`src/rtl/line_addr_gen.sv`:
```
// ============================================================================
//  Module      : line_addr_gen
//  Description : Line-period measurement and per-line wrapping BRAM address
//                generator for the write side of a convolution line buffer.
//  Revision    : 1.0 - initial release
// ============================================================================
`default_nettype none

module line_addr_gen #(
    parameter int ADDR_W  = 12,
    parameter int TAPS    = 5,
    parameter int MIN_LEN = 16
) (
    input  logic              clk,
    input  logic              rst,
    input  logic              de_in,
    input  logic              vs_in,
    input  logic [7:0]        data_in,
    output logic [ADDR_W-1:0] addr,
    output logic [7:0]        data_o,
    output logic              stat_o,
    output logic [ADDR_W-1:0] line_len,
    output logic              locked,
    output logic              sync_err,
    output logic              rows_ready
);

    localparam int ROW_W = (TAPS > 1) ? $clog2(TAPS) : 1;
    localparam logic [ADDR_W-1:0] c_cnt_max  = '1;
    localparam logic [ADDR_W-1:0] c_min_len  = ADDR_W'(MIN_LEN);
    localparam logic [ROW_W-1:0]  c_row_full = ROW_W'(TAPS - 1);

    typedef enum logic [1:0] {
        S_IDLE    = 2'd0,
        S_MEASURE = 2'd1,
        S_RUN     = 2'd2
    } state_t;

    state_t            r_state;
    state_t            w_next_state;
    logic              r_de_q;
    logic              r_vs_q;
    logic [ADDR_W-1:0] r_cnt;
    logic [ADDR_W-1:0] r_addr;
    logic [ADDR_W-1:0] r_len;
    logic              r_err;
    logic              r_locked;
    logic [ROW_W-1:0]  r_row_cnt;
    logic              r_ready;
    logic [7:0]        r_data;
    logic              r_stat;

    logic [ADDR_W-1:0] w_cnt_next;
    logic [ADDR_W-1:0] w_addr_next;
    logic [ADDR_W-1:0] w_len_next;
    logic              w_err_next;
    logic              w_de_rise;
    logic              w_vs_rise;
    logic              w_wrap;

    assign w_de_rise = de_in & ~r_de_q;
    assign w_vs_rise = vs_in & ~r_vs_q;
    assign w_wrap    = (r_addr == (r_len - ADDR_W'(1)));

    always_ff @(posedge clk or negedge rst) begin
        if (!rst) begin
            r_state   <= S_IDLE;
            r_de_q    <= 1'b0;
            r_vs_q    <= 1'b0;
            r_cnt     <= '0;
            r_addr    <= '0;
            r_len     <= '0;
            r_err     <= 1'b0;
            r_locked  <= 1'b0;
            r_row_cnt <= '0;
            r_ready   <= 1'b0;
            r_data    <= '0;
            r_stat    <= 1'b0;
        end else begin
            r_state  <= w_next_state;
            r_de_q   <= de_in;
            r_vs_q   <= vs_in;
            r_cnt    <= w_cnt_next;
            r_addr   <= w_addr_next;
            r_len    <= w_len_next;
            r_err    <= w_err_next;
            r_locked <= (w_next_state == S_RUN);
            r_data   <= data_in;
            r_stat   <= de_in;
            // A line start coinciding with vsync is the first line of the frame.
            if (w_vs_rise) begin
                r_row_cnt <= w_de_rise ? ROW_W'(1) : '0;
            end else if (w_de_rise && (r_row_cnt != c_row_full)) begin
                r_row_cnt <= r_row_cnt + ROW_W'(1);
            end
            r_ready <= r_locked & (r_row_cnt == c_row_full);
        end
    end

    always_comb begin
        w_next_state = r_state;
        w_cnt_next   = r_cnt;
        w_addr_next  = r_addr;
        w_len_next   = r_len;
        w_err_next   = 1'b0;
        case (r_state)
            S_IDLE: begin
                w_addr_next = '0;
                if (w_de_rise) begin
                    w_cnt_next   = ADDR_W'(1);
                    w_next_state = S_MEASURE;
                end
            end
            S_MEASURE: begin
                // A line start wins over a simultaneous counter overflow.
                if (w_de_rise) begin
                    w_cnt_next  = ADDR_W'(1);
                    w_addr_next = '0;
                    if (r_cnt >= c_min_len) begin
                        w_len_next   = r_cnt;
                        w_next_state = S_RUN;
                    end else begin
                        w_err_next = 1'b1;
                    end
                end else if (r_cnt == c_cnt_max) begin
                    w_err_next   = 1'b1;
                    w_addr_next  = '0;
                    w_next_state = S_IDLE;
                end else begin
                    w_cnt_next  = r_cnt + ADDR_W'(1);
                    w_addr_next = r_cnt;
                end
            end
            S_RUN: begin
                w_addr_next = w_wrap ? '0 : (r_addr + ADDR_W'(1));
                if (w_de_rise && !w_wrap) begin
                    w_err_next   = 1'b1;
                    w_addr_next  = '0;
                    w_cnt_next   = ADDR_W'(1);
                    w_next_state = S_MEASURE;
                end
            end
            default: begin
                w_addr_next  = '0;
                w_next_state = S_IDLE;
            end
        endcase
    end

    assign addr       = r_addr;
    assign data_o     = r_data;
    assign stat_o     = r_stat;
    assign line_len   = r_len;
    assign locked     = r_locked;
    assign sync_err   = r_err;
    assign rows_ready = r_ready;

endmodule

`default_nettype wire
```
`config.mk`:
```
export PLATFORM = ihp-sg13g2
export DESIGN_NAME = line_addr_gen
export DESIGN_NICKNAME = d
export VERILOG_FILES = /design/src/rtl/line_addr_gen.sv
export SDC_FILE = /design/constraint.sdc
export NUM_CORES = 1
export LEC_CHECK = 0
export BUFFER_PORTS_ARGS = -buffer_cell sg13g2_buf_2
export CORE_AREA = 20 20 111 114
export DETAILED_ROUTE_END_ITERATION = 16
export DIE_AREA = 0 0 131 134
export PLACE_DENSITY = 0.86
export SYNTH_ARGS = -nofsm -noshare
export SYNTH_HDL_FRONTEND = slang
export SYNTH_SLANG_ARGS = --single-unit
```
`constraint.sdc`:
```
create_clock -name clk -period 2.2 [get_ports clk]
set_input_delay 0.11 -clock clk [delete_from_list [all_inputs] [get_ports clk]]
set_output_delay 0.11 -clock clk [all_outputs]
set_load 0.02 [all_outputs]
```
==> impl_metrics.py, run 1 <==
metrics = {
    "timing": {
        "fin_setup_tns_ps": 0,
        "fmax_mhz": 569,
        "worst_pin_slew_ps": 351,
        "hold_ws_ps": 88.7,
        "setup_violations": 0,
        "fin_crit_ps": 1760,
        "report.final.slew_viol_count": 0,
        "fin_skew_ps": 9.61,
        "finalHoldViolations": 0,
        "drv_fanout": 0,
        "finalCritPeriodShare_pct": 79.9,
        "slew_headroom_pct": 86.0,
        "rsz0062_at_grt": "no",
    },
    "cts": {
        "worstSkewPairLatency_ps": 240,
        "cts_buffer_depth": 2,
        "cts_hold_buf": 10,
        "clock-sinks": 53,
        "ctsHtreeMaxLevel": 3,
        "cts_buffers": 9,
        "clk_pin_slew_ps": 50,
        "cts-resized-gates": 0,
        "cts-root-buf": "buf_4",
        "cts_tree": "built",
        "postCtsSetupBuffers": 0,
    },
    "cells_and_area": {
        "synthToLayoutAreaGrowth_pct": 16.3,
        "num_antenna_cells": 0,
        "final_core_util_pct": 69.3,
        "drive_above_1_share_pct": 17.2,
        "num-nets-final": 378,
    },
    "worst_setup_path": {
        "worst-path-max-fanout": 8,
        "startpoint": "line_len[2]",
        "timing.rr.start": "line_len[2]",
        "cp_slowest_cell": "or4_1",
        "endpoint": "addr[7]",
        "ff2ff_path_depth": 9,
        "timing.rr.end": "addr[7]",
        "path_cells": "buf_1 > or4_1 > nor4_2 > mux2_1 > or4_1 > a21o_2 > nand3_1 > buf_1 > o21ai_1",
        "cp_data_arrival_time_ps": 1870,
        "max_stage_delay_ps": 230,
        "crit_path_end_kind": "flop",
        "worstSetupStartpointType": "flop",
        "criticalPathCategory": "flop to flop",
        "r2r_slack_ps": 440,
        "required_ps": 2310,
    },
    "synth": {
        "synth_cell_types": 34,
        "synth-seq-area-share_pct": 52.9,
        "synth_compound_area_share_pct": 11.6,
        "ys_warn_count": 1,
        "ys_ff_latch": 53,
        "synth-xor-area-share_pct": 6.80,
        "synth.avg_cell_area_um2": 17.2,
        "syn_area_um2": 4910,
        "synth_mux_area_share_pct": 3.37,
        "synthSimpleGateAreaFrac_pct": 21.9,
        "synth_comb_area_leader": "simple AND/OR/NAND/NOR gates",
        "synth_nets": 298,
        "syn_inst": 286,
        "synthFlopType": "dfrbpq_1",
    },
    "routing": {
        "firstDrtPassIters": 4,
        "remaining_drc_errors": 0,
        "wl_metal3_mm": 3.65,
        "drt-total-wl_mm": 9.35,
        "drt-wirelength-per-cell_um": 25.5,
        "dr_wl_metal4_um": 320,
        "routed_via_density": 6.29,
        "metal2_length_mm": 5.38,
        "route.antenna.remaining_nets": 0,
        "drt-initial-drc-count": 129,
        "vias": 2307,
    },
    "grt": {
        "grt_antenna_before_repair": 0,
        "grtUsagemetal2_pct": 21.5,
        "grt.total_usage_pct": 7.47,
        "grtUsagemetal3_pct": 9.95,
        "grt.busiest_layer": "Metal2",
        "grt_pass1_wl_mm": 14.7,
        "grt_pass1_vias": 2255,
        "metal4_usage_pct": 0.192,
        "overflow": 0,
        "grt_max_degree": 9,
    },
    "job": {
        "cap_violations": 0,
    },
    "die": {
        "die_area_um2": 17600,
        "rows": 24,
        "taps": 0,
        "fp.dieW_um": 131,
        "start_util_pct": 59.6,
        "io-pin-count": 48,
        "core_area_um2": 8230,
        "die_y_um": 134,
    },
    "worst_hold_path": {
        "hold_path_class": "input pin to async pin",
    },
    "power": {
        "p_leak_nw": 194,
        "cellPowerDensity_nw_per_um2": 460,
        "p_total_mw": 2.62,
        "peakVddDrop_v": 0.00435,
    },
    "place": {
        "dp_hpwl_mm": 7.07,
        "gp_congestion": 0.488,
        "portBuffers": 47,
    },
    "status": {
        "outcome": "finished, final reports clean",
    },
}
[worst min path at each step]
| stage | startpoint | end | slack, ps | depth (start not counted) |
|---|---|---|---|---|
| after floorplan | data_in[0] | data_o[0] | 140 | 0 |
| after global placement | data_in[5] | data_o[5] | 200 | 1 |
| after detailed placement | data_in[2] | data_o[2] | 200 | 1 |
| after CTS | rst | data_o[4] | 80 | 1 |
| after global routing | rst | data_o[2] | 60 | 1 |
| final | rst | data_o[2] | 90 | 1 |
[synth_stat cells, drive strengths merged, types with 4 or more instances]
cell type,count,share of area (%)
a21o,5,1.3
a21oi,14,2.7
a22oi,4,0.88
and2,5,0.96
buf,7,1.6
dfrbpq,53,53
inv,17,1.9
mux2,9,3.4
nand2,35,5.2
nand2b,10,1.8
nand3,11,2.0
nand3b,4,1.0
nand4,5,1.1
nor2,20,3.0
nor2b,7,1.3
nor3,9,1.8
nor4,7,2.0
o21ai,33,6.1
xnor2,12,3.6
xor2,11,3.3
[worst max-delay path, delay by kind of cell, from the launching register on]
kind / cells / cell delay [ps]
AOI/OAI and AO/OA: 2 / 260
buffers and inverters: 2 / 310
DFF: 1 / 190
muxes: 1 / 190
and+or+nand+nor: 4 / 690
[power breakdown]
part	internal, mW	switching (mW)
clock	0.155	0.200
sequential	1.49	0.129
combinational	0.285	0.364
total	1.93	0.693
[cells by family after synthesis]
logic type	after synthesis
AND/OR/NAND/NOR	119
XOR/XNOR	23
buffers and inverters	24
multiplexers	9
AO/OA/AOI/OAI	58
flip-flops	53
[layer usage]
layer / part of all wire [%] / vias up
Metal2: 58 / 1057
Metal1: - / 1193
Metal5: 0 / -
Metal3: 39 / 57
Metal4: 3.4 / 0
[metrics by stage]
stage / std cells / cell area [um2] / setup WS [ps]
floorplan: 286 / 4910 / 672
global placement: 345 / 5390 / 541
detailed placement: 345 / 5390 / 482
CTS: 367 / 5700 / 470
global route: 367 / 5700 / 311
finish: 367 / 5700 / 441
[state kept, by name (all words and copies together), names as in the netlist]
name	cells
addr	12
line_len	12
r_cnt	12
data_o	8
r_row_cnt	3
locked	1
r_state	1
r_vs_q	1
rows_ready	1
stat_o	1
sync_err	1
[cells in the final DEF (no fill, tap or decap), drive strengths merged]
master / netlist / layout
buf: 7 / 75
dfrbpq: 53 / 53
nand2: 35 / 35
o21ai: 33 / 33
inv: 17 / 20
nor2: 20 / 20
a21oi: 14 / 14
xnor2: 12 / 12
xor2: 11 / 11
nand3: 11 / 11
nand2b: 10 / 10
dlygate4sd3: 0 / 10
nor3: 9 / 9
mux2: 9 / 9
nor2b: 7 / 7
nor4: 7 / 7
nand4: 5 / 5
and2: 5 / 5
a21o: 5 / 5
nand3b: 4 / 4
a22oi: 4 / 4
or4: 2 / 2
and4: 2 / 2
a221oi: 2 / 2
or2: 1 / 1
and3: 1 / 1
[final cells by class]
cell class                      instances  area, um2
Clock buffer                            9        131
Clock inverter                          3       16.3
Fill cell                             380       2530
Inverter                               17       92.5
Multi-Input combinational cell        209       2140
Sequential cell                        53       2600
Timing Repair Buffer                   76        728
(Power assumes the default switching activity.)
==> run 2: changes to the inputs <==
ABC_AREA = 1   (was unset)
CORE_AREA = 20 20 115 118   (was 20 20 111 114)
DIE_AREA = 0 0 135 138   (was 0 0 131 134)
PLACE_DENSITY = 0.8   (was 0.86)
clock period = 1.7 ns   (was 2.2 ns; I/O delays follow)
==> impl_metrics.py, run 2 <==
metrics = {
    "place": {
        "dp_hpwl_mm": 6.78,
        "place_area_um2": 5450,
        "dpl_worst_slack_ps": -8.69,
        "portBuffers": 47,
        "gp_congestion": 0.466,
    },
    "synth": {
        "synth_top_cell_area_share_pct": 52.8,
        "ys_warn_count": 1,
        "synth_area_leaders": "dfrbpq_1 (53%), nand2_1 (13%), nand3_1 (5.9%)",
        "ys_top_cells_by_count": "nand2_1 (88), dfrbpq_1 (53), inv_1 (36)",
        "yosysMostFrequentCell": "nand2_1",
        "synth_top_area_cell": "dfrbpq_1",
        "synth_nets": 333,
        "synth_cell_types": 25,
        "syn_area_um2": 4910,
        "synthFlopType": "dfrbpq_1",
        "synth-seq-area-share_pct": 52.8,
        "syn_inst": 321,
        "synth.avg_cell_area_um2": 15.3,
        "ys_ff_latch": 53,
    },
    "worst_setup_path": {
        "path_cells": "nor2_2 > nand4_1 > nor3_2 > nand3_1 > buf_1 > nand2_1 > xnor2_1 > nand2_1 > nor2b_2 > nand2_2 > nand3_1 > buf_2 > nand3_1 > nand2_1",
        "endpoint": "r_cnt[5]",
        "timing.rr.end": "r_cnt[5]",
        "startpoint": "line_len[0]",
        "criticalPathCategory": "flop to flop",
        "worstSetupStartpointType": "flop",
        "ff2ff_path_depth": 14,
        "worst-path-max-fanout": 7,
        "crit_path_end_kind": "flop",
        "cp_num_cells": 14,
        "timing.rr.start": "line_len[0]",
        "required_ps": 1820,
        "crit_buf_inv": 2,
        "cp_slowest_cell": "dfrbpq_2",
        "r2r_slack_ps": 6,
        "max_stage_delay_ps": 190,
        "cp_data_arrival_time_ps": 1810,
        "crit_family": "simple AND/OR/NAND/NOR gates",
    },
    "cells_and_area": {
        "num_antenna_cells": 0,
        "final_common_cell": "nand2_1",
        "num-nets-final": 428,
        "mostFrequentLayoutCells": "nand2_1 (87), dfrbpq_1 (51), buf_2 (51)",
        "finalInstanceArea_um2": 5860,
        "drive_above_1_share_pct": 21.3,
        "synthToLayoutAreaGrowth_pct": 19.2,
    },
    "timing": {
        "setup_violations": 0,
        "setup_ws_ps": 6.45,
        "fmax_mhz": 590,
        "finalHoldViolations": 0,
        "drv_fanout": 0,
        "hold_ws_ps": 71.8,
        "finalCritPeriodShare_pct": 99.6,
        "rsz0062_at_grt": "yes",
        "slew_headroom_pct": 88.2,
        "fin_crit_ps": 1690,
        "report.final.slew_viol_count": 0,
        "fin_skew_ps": 5.46,
        "worst_pin_slew_ps": 297,
        "fin_setup_tns_ps": 0,
    },
    "routing": {
        "routed_via_density": 5.68,
        "drt-initial-drc-count": 120,
        "drt-wirelength-per-cell_um": 21.6,
        "vias": 2369,
        "route.antenna.remaining_nets": 0,
        "remaining_drc_errors": 0,
        "firstDrtPassIters": 4,
        "drt-total-wl_mm": 9.02,
    },
    "die": {
        "fp.dieW_um": 135,
        "io-pin-count": 48,
        "die_y_um": 138,
        "taps": 0,
        "start_util_pct": 55.0,
        "core_area_um2": 8940,
        "rows": 25,
        "die_area_um2": 18600,
    },
    "cts": {
        "cts_buffer_depth": 2,
        "ctsHtreeMaxLevel": 3,
        "clk_pin_slew_ps": 50,
        "cts_buffers": 9,
        "worstSkewPairLatency_ps": 240,
        "cts-root-buf": "buf_4",
        "clock-sinks": 53,
        "cts_tree": "built",
    },
    "grt": {
        "grt_max_degree": 9,
        "grt.total_usage_pct": 6.74,
        "grt_pass1_wl_mm": 14.2,
        "overflow": 0,
        "grt_pass1_vias": 2392,
        "grt_antenna_before_repair": 0,
    },
    "worst_hold_path": {
        "hold_path_class": "input pin to async pin",
    },
    "power": {
        "p_leak_nw": 224,
        "peakVddDrop_v": 0.00813,
        "p_total_mw": 3.65,
        "cellPowerDensity_nw_per_um2": 623,
    },
    "status": {
        "outcome": "finished, final reports clean",
    },
    "job": {
        "cap_violations": 0,
    },
}
## run 2: changes by cell type in the layout (fill, tap and decap cells not counted), moves of 9 or more
| cell | previous run | this run |
|---|---|---|
| nand2_1 | 35 | 87 |
| nand3_1 | 11 | 32 |
| inv_1 | 20 | 39 |
| a21oi_1 | 13 | 3 |
| buf_1 | 19 | 29 |
| nor2_2 | 0 | 9 |
## run 2: logic make-up (layout without fill, tap and decap cells)
family / count (synthesis) / after routing / share of synthesized area (%)
and+or+nand+nor: 165 / 165 / 27.7
xor gates and xnor gates: 20 / 20 / 5.91
DFF: 53 / 53 / 52.8
muxes: 1 / 1 / 0.369
buffers and inverters: 47 / 143 / 6.57
AOI/OAI and AO/OA: 35 / 35 / 6.57
## run 2: timing repair
item	CTS	global route
hold buffers	10	0
hold endpoints to repair	10	0
cloned	0	0
setup buffers	1	6
resized for setup	1	11
setup endpoints to repair	6	26
pin swaps	2	9
## run 2: worst min-delay path by stage
stage	startpoint	endpoint	slack, ps	cells after the start
after floorplan	data_in[0]	data_o[0]	120	0
after global placement	data_in[0]	data_o[0]	180	1
after detailed placement	data_in[5]	data_o[5]	180	1
after CTS	rst	data_o[6]	60	1
after global routing	rst	data_o[6]	40	1
final	rst	data_o[6]	70	1
## run 2: stage by stage
step / utilization (%) / cells
after floorplan: - / 321
after global placement: 60.9 / 388
after detailed placement: 60.9 / 388
final: 65.5 / 417
after CTS: 64.5 / 411
after global routing: 65.5 / 417
## run 2: layout make-up
| class | count | area [um2] |
|---|---|---|
| fillers | 458 | 3080 |
| flip-flops and latches | 53 | 2600 |
| multi-input cells | 221 | 2020 |
| repair buffers | 92 | 875 |
| inverters | 39 | 218 |
| clock buffers | 9 | 131 |
| clock inverters | 3 | 16.3 |
## run 2: power breakdown
group          total [mW]  switching (mW)  internal [mW]
sequential           2.01          0.0909           1.92
combinational        1.18           0.685          0.494
clock               0.463           0.262          0.200
## run 2: metal layers
metal,routed length [um],up-vias,global-route usage (%)
Metal1,-,1255,-
Metal2,5270,1058,18.2
Metal3,3460,56,9.64
Metal4,303,0,0
Metal5,0,-,0
==> run 3: changes to the inputs <==
GPL_TIMING_DRIVEN = 0   (was unset)
==> impl_metrics.py, run 3 (synthesis results as in run 2) <==
metrics = {
    "cts": {
        "ctsHtreeMaxLevel": 3,
        "clk_pin_slew_ps": 50,
        "cts_buffers": 9,
        "worstSkewPairLatency_ps": 230,
        "cts_tree": "built",
        "clock-sinks": 53,
        "cts-root-buf": "buf_4",
        "cts_buffer_depth": 2,
    },
    "routing": {
        "drt-wirelength-per-cell_um": 23.7,
        "routed_via_density": 5.83,
        "route.antenna.remaining_nets": 0,
        "metal2_length_mm": 6.02,
        "drt-total-wl_mm": 10.0,
        "firstDrtPassIters": 4,
        "wl_metal3_mm": 3.66,
        "drt-initial-drc-count": 134,
        "remaining_drc_errors": 0,
        "vias": 2467,
        "dr_wl_metal4_um": 363,
    },
    "cells_and_area": {
        "num_antenna_cells": 0,
        "drive_above_1_share_pct": 25.8,
        "fillers": 436,
        "final_core_util_pct": 67.8,
        "multiInputGateArea_um2": 2040,
        "num-nets-final": 434,
        "synthToLayoutAreaGrowth_pct": 23.4,
        "mostFrequentLayoutCells": "nand2_1 (79), buf_2 (52), dfrbpq_1 (47)",
        "register_area_um2": 2610,
        "final_common_cell": "nand2_1",
    },
    "place": {
        "portBuffers": 47,
        "gp_congestion": 0.467,
        "dp_hpwl_mm": 7.31,
        "dpl_worst_slack_ps": -334,
    },
    "die": {
        "die_y_um": 138,
        "taps": 0,
        "fp.dieW_um": 135,
        "rows": 25,
        "die_area_um2": 18600,
        "io-pin-count": 48,
        "core_area_um2": 8940,
        "start_util_pct": 55.0,
    },
    "timing": {
        "report.final.slew_viol_count": 0,
        "setup_violations": 21,
        "finalCritPeriodShare_pct": 105,
        "setup_ws_ps": -77.5,
        "fin_skew_ps": 6.46,
        "fmax_mhz": 563,
        "rsz0062_at_grt": "yes",
        "fin_crit_ps": 1780,
        "slew_headroom_pct": 90.1,
        "drv_fanout": 0,
        "worst_pin_slew_ps": 249,
        "finalHoldViolations": 0,
    },
    "worst_setup_path": {
        "cp_slowest_cell": "dfrbpq_2",
        "crit_path_end_kind": "flop",
        "cpMostUsedCell": "nand2_2",
        "required_ps": 1810,
        "worstSetupStartpointType": "flop",
        "max_stage_delay_ps": 220,
        "path_cells": "inv_2 > nor3_2 > nand2_2 > nor2_2 > nand2_2 > nor2_2 > nand2_2 > nor2_2 > nand2_2 > nor2_2 > nand2_2 > a22oi_1 > buf_8 > buf_4 > nand3_1 > nand2_1",
        "crit_buf_inv": 3,
        "cp_data_arrival_time_ps": 1890,
        "worst-path-max-fanout": 8,
        "criticalPathCategory": "flop to flop",
        "crit_family": "simple AND/OR/NAND/NOR gates",
    },
    "power": {
        "peakVddDrop_v": 0.00552,
        "cellPowerDensity_nw_per_um2": 630,
        "p_leak_nw": 216,
    },
    "status": {
        "outcome": "finished, violations left",
        "violations": "setup timing",
    },
    "grt": {
        "grt.total_usage_pct": 7.55,
        "grt_antenna_before_repair": 0,
        "grt_pass1_wl_mm": 15.7,
        "grt_pass1_vias": 2449,
        "overflow": 0,
        "grt_max_degree": 9,
    },
    "worst_hold_path": {
        "hold_path_class": "input pin to flop",
    },
    "job": {
        "cap_violations": 0,
    },
}
-- run 3: layout make-up --
type	instances	area share (%)
Clock inverter	3	0.269
Sequential cell	53	43.0
Clock buffer	9	2.16
Buffer	7	1.50
Multi-Input combinational cell	221	33.7
Timing Repair Buffer	91	15.7
Inverter	39	3.62
-- run 3: timing repair --
action,CTS,global route
resized for setup,19,19
hold endpoints to repair,10,1
setup buffers,14,5
endpoints found under the setup margin,26,27
hold buffers,9,1
pin swaps,10,13
-- run 3: stage by stage --
stage / area, um2 / power (mW) / TNS, ps / instances / hold WS [ps]
after detailed placement: 5460 / 3.12 / -5800 / 385 / 176
after global placement: 5340 / 3.05 / -1490 / 368 / 176
after floorplan: 4910 / 2.81 / 0 / 321 / 117
after global routing: 6060 / 4.02 / -4560 / 423 / 210
after CTS: 5970 / 3.70 / -968 / 420 / -66.9
final: 6060 / 3.82 / -1000 / 423 / 211
-- run 3: where the power goes --
part           internal (mW)  total, mW  switching (mW)
registers               1.93       2.03           0.105
clock network          0.200      0.458           0.257
logic                  0.569       1.33           0.759
total                   2.69       3.82            1.12
-- run 3: metal layers --
layer   track usage, %  part of all wire [%]
Metal2            21.7                    60
Metal5               0                     0
Metal3            9.78                    36
Metal4          0.0493                   3.6
-- run 3: worst min-delay path: stages --
cell	delay, ps
buf_2	60
nor2b_1	120
o21ai_1	70
xnor2_1	70
-- run 3: path summary, 6_finish.rpt --
path | start | to | slack [ps] | depth (start not counted)
worst max register to register | r_cnt[1] | r_cnt[8] | -80 | 16
worst min register to register | r_state[0] | r_state[0] | 310 | 1
worst min-delay path | de_in | r_row_cnt[0] | 210 | 4
max in group asynchronous | rst | r_row_cnt[1] | 1060 | 4
worst max-delay path | r_cnt[1] | r_cnt[8] | -80 | 16
min in group asynchronous | rst | line_len[10] | 320 | 3
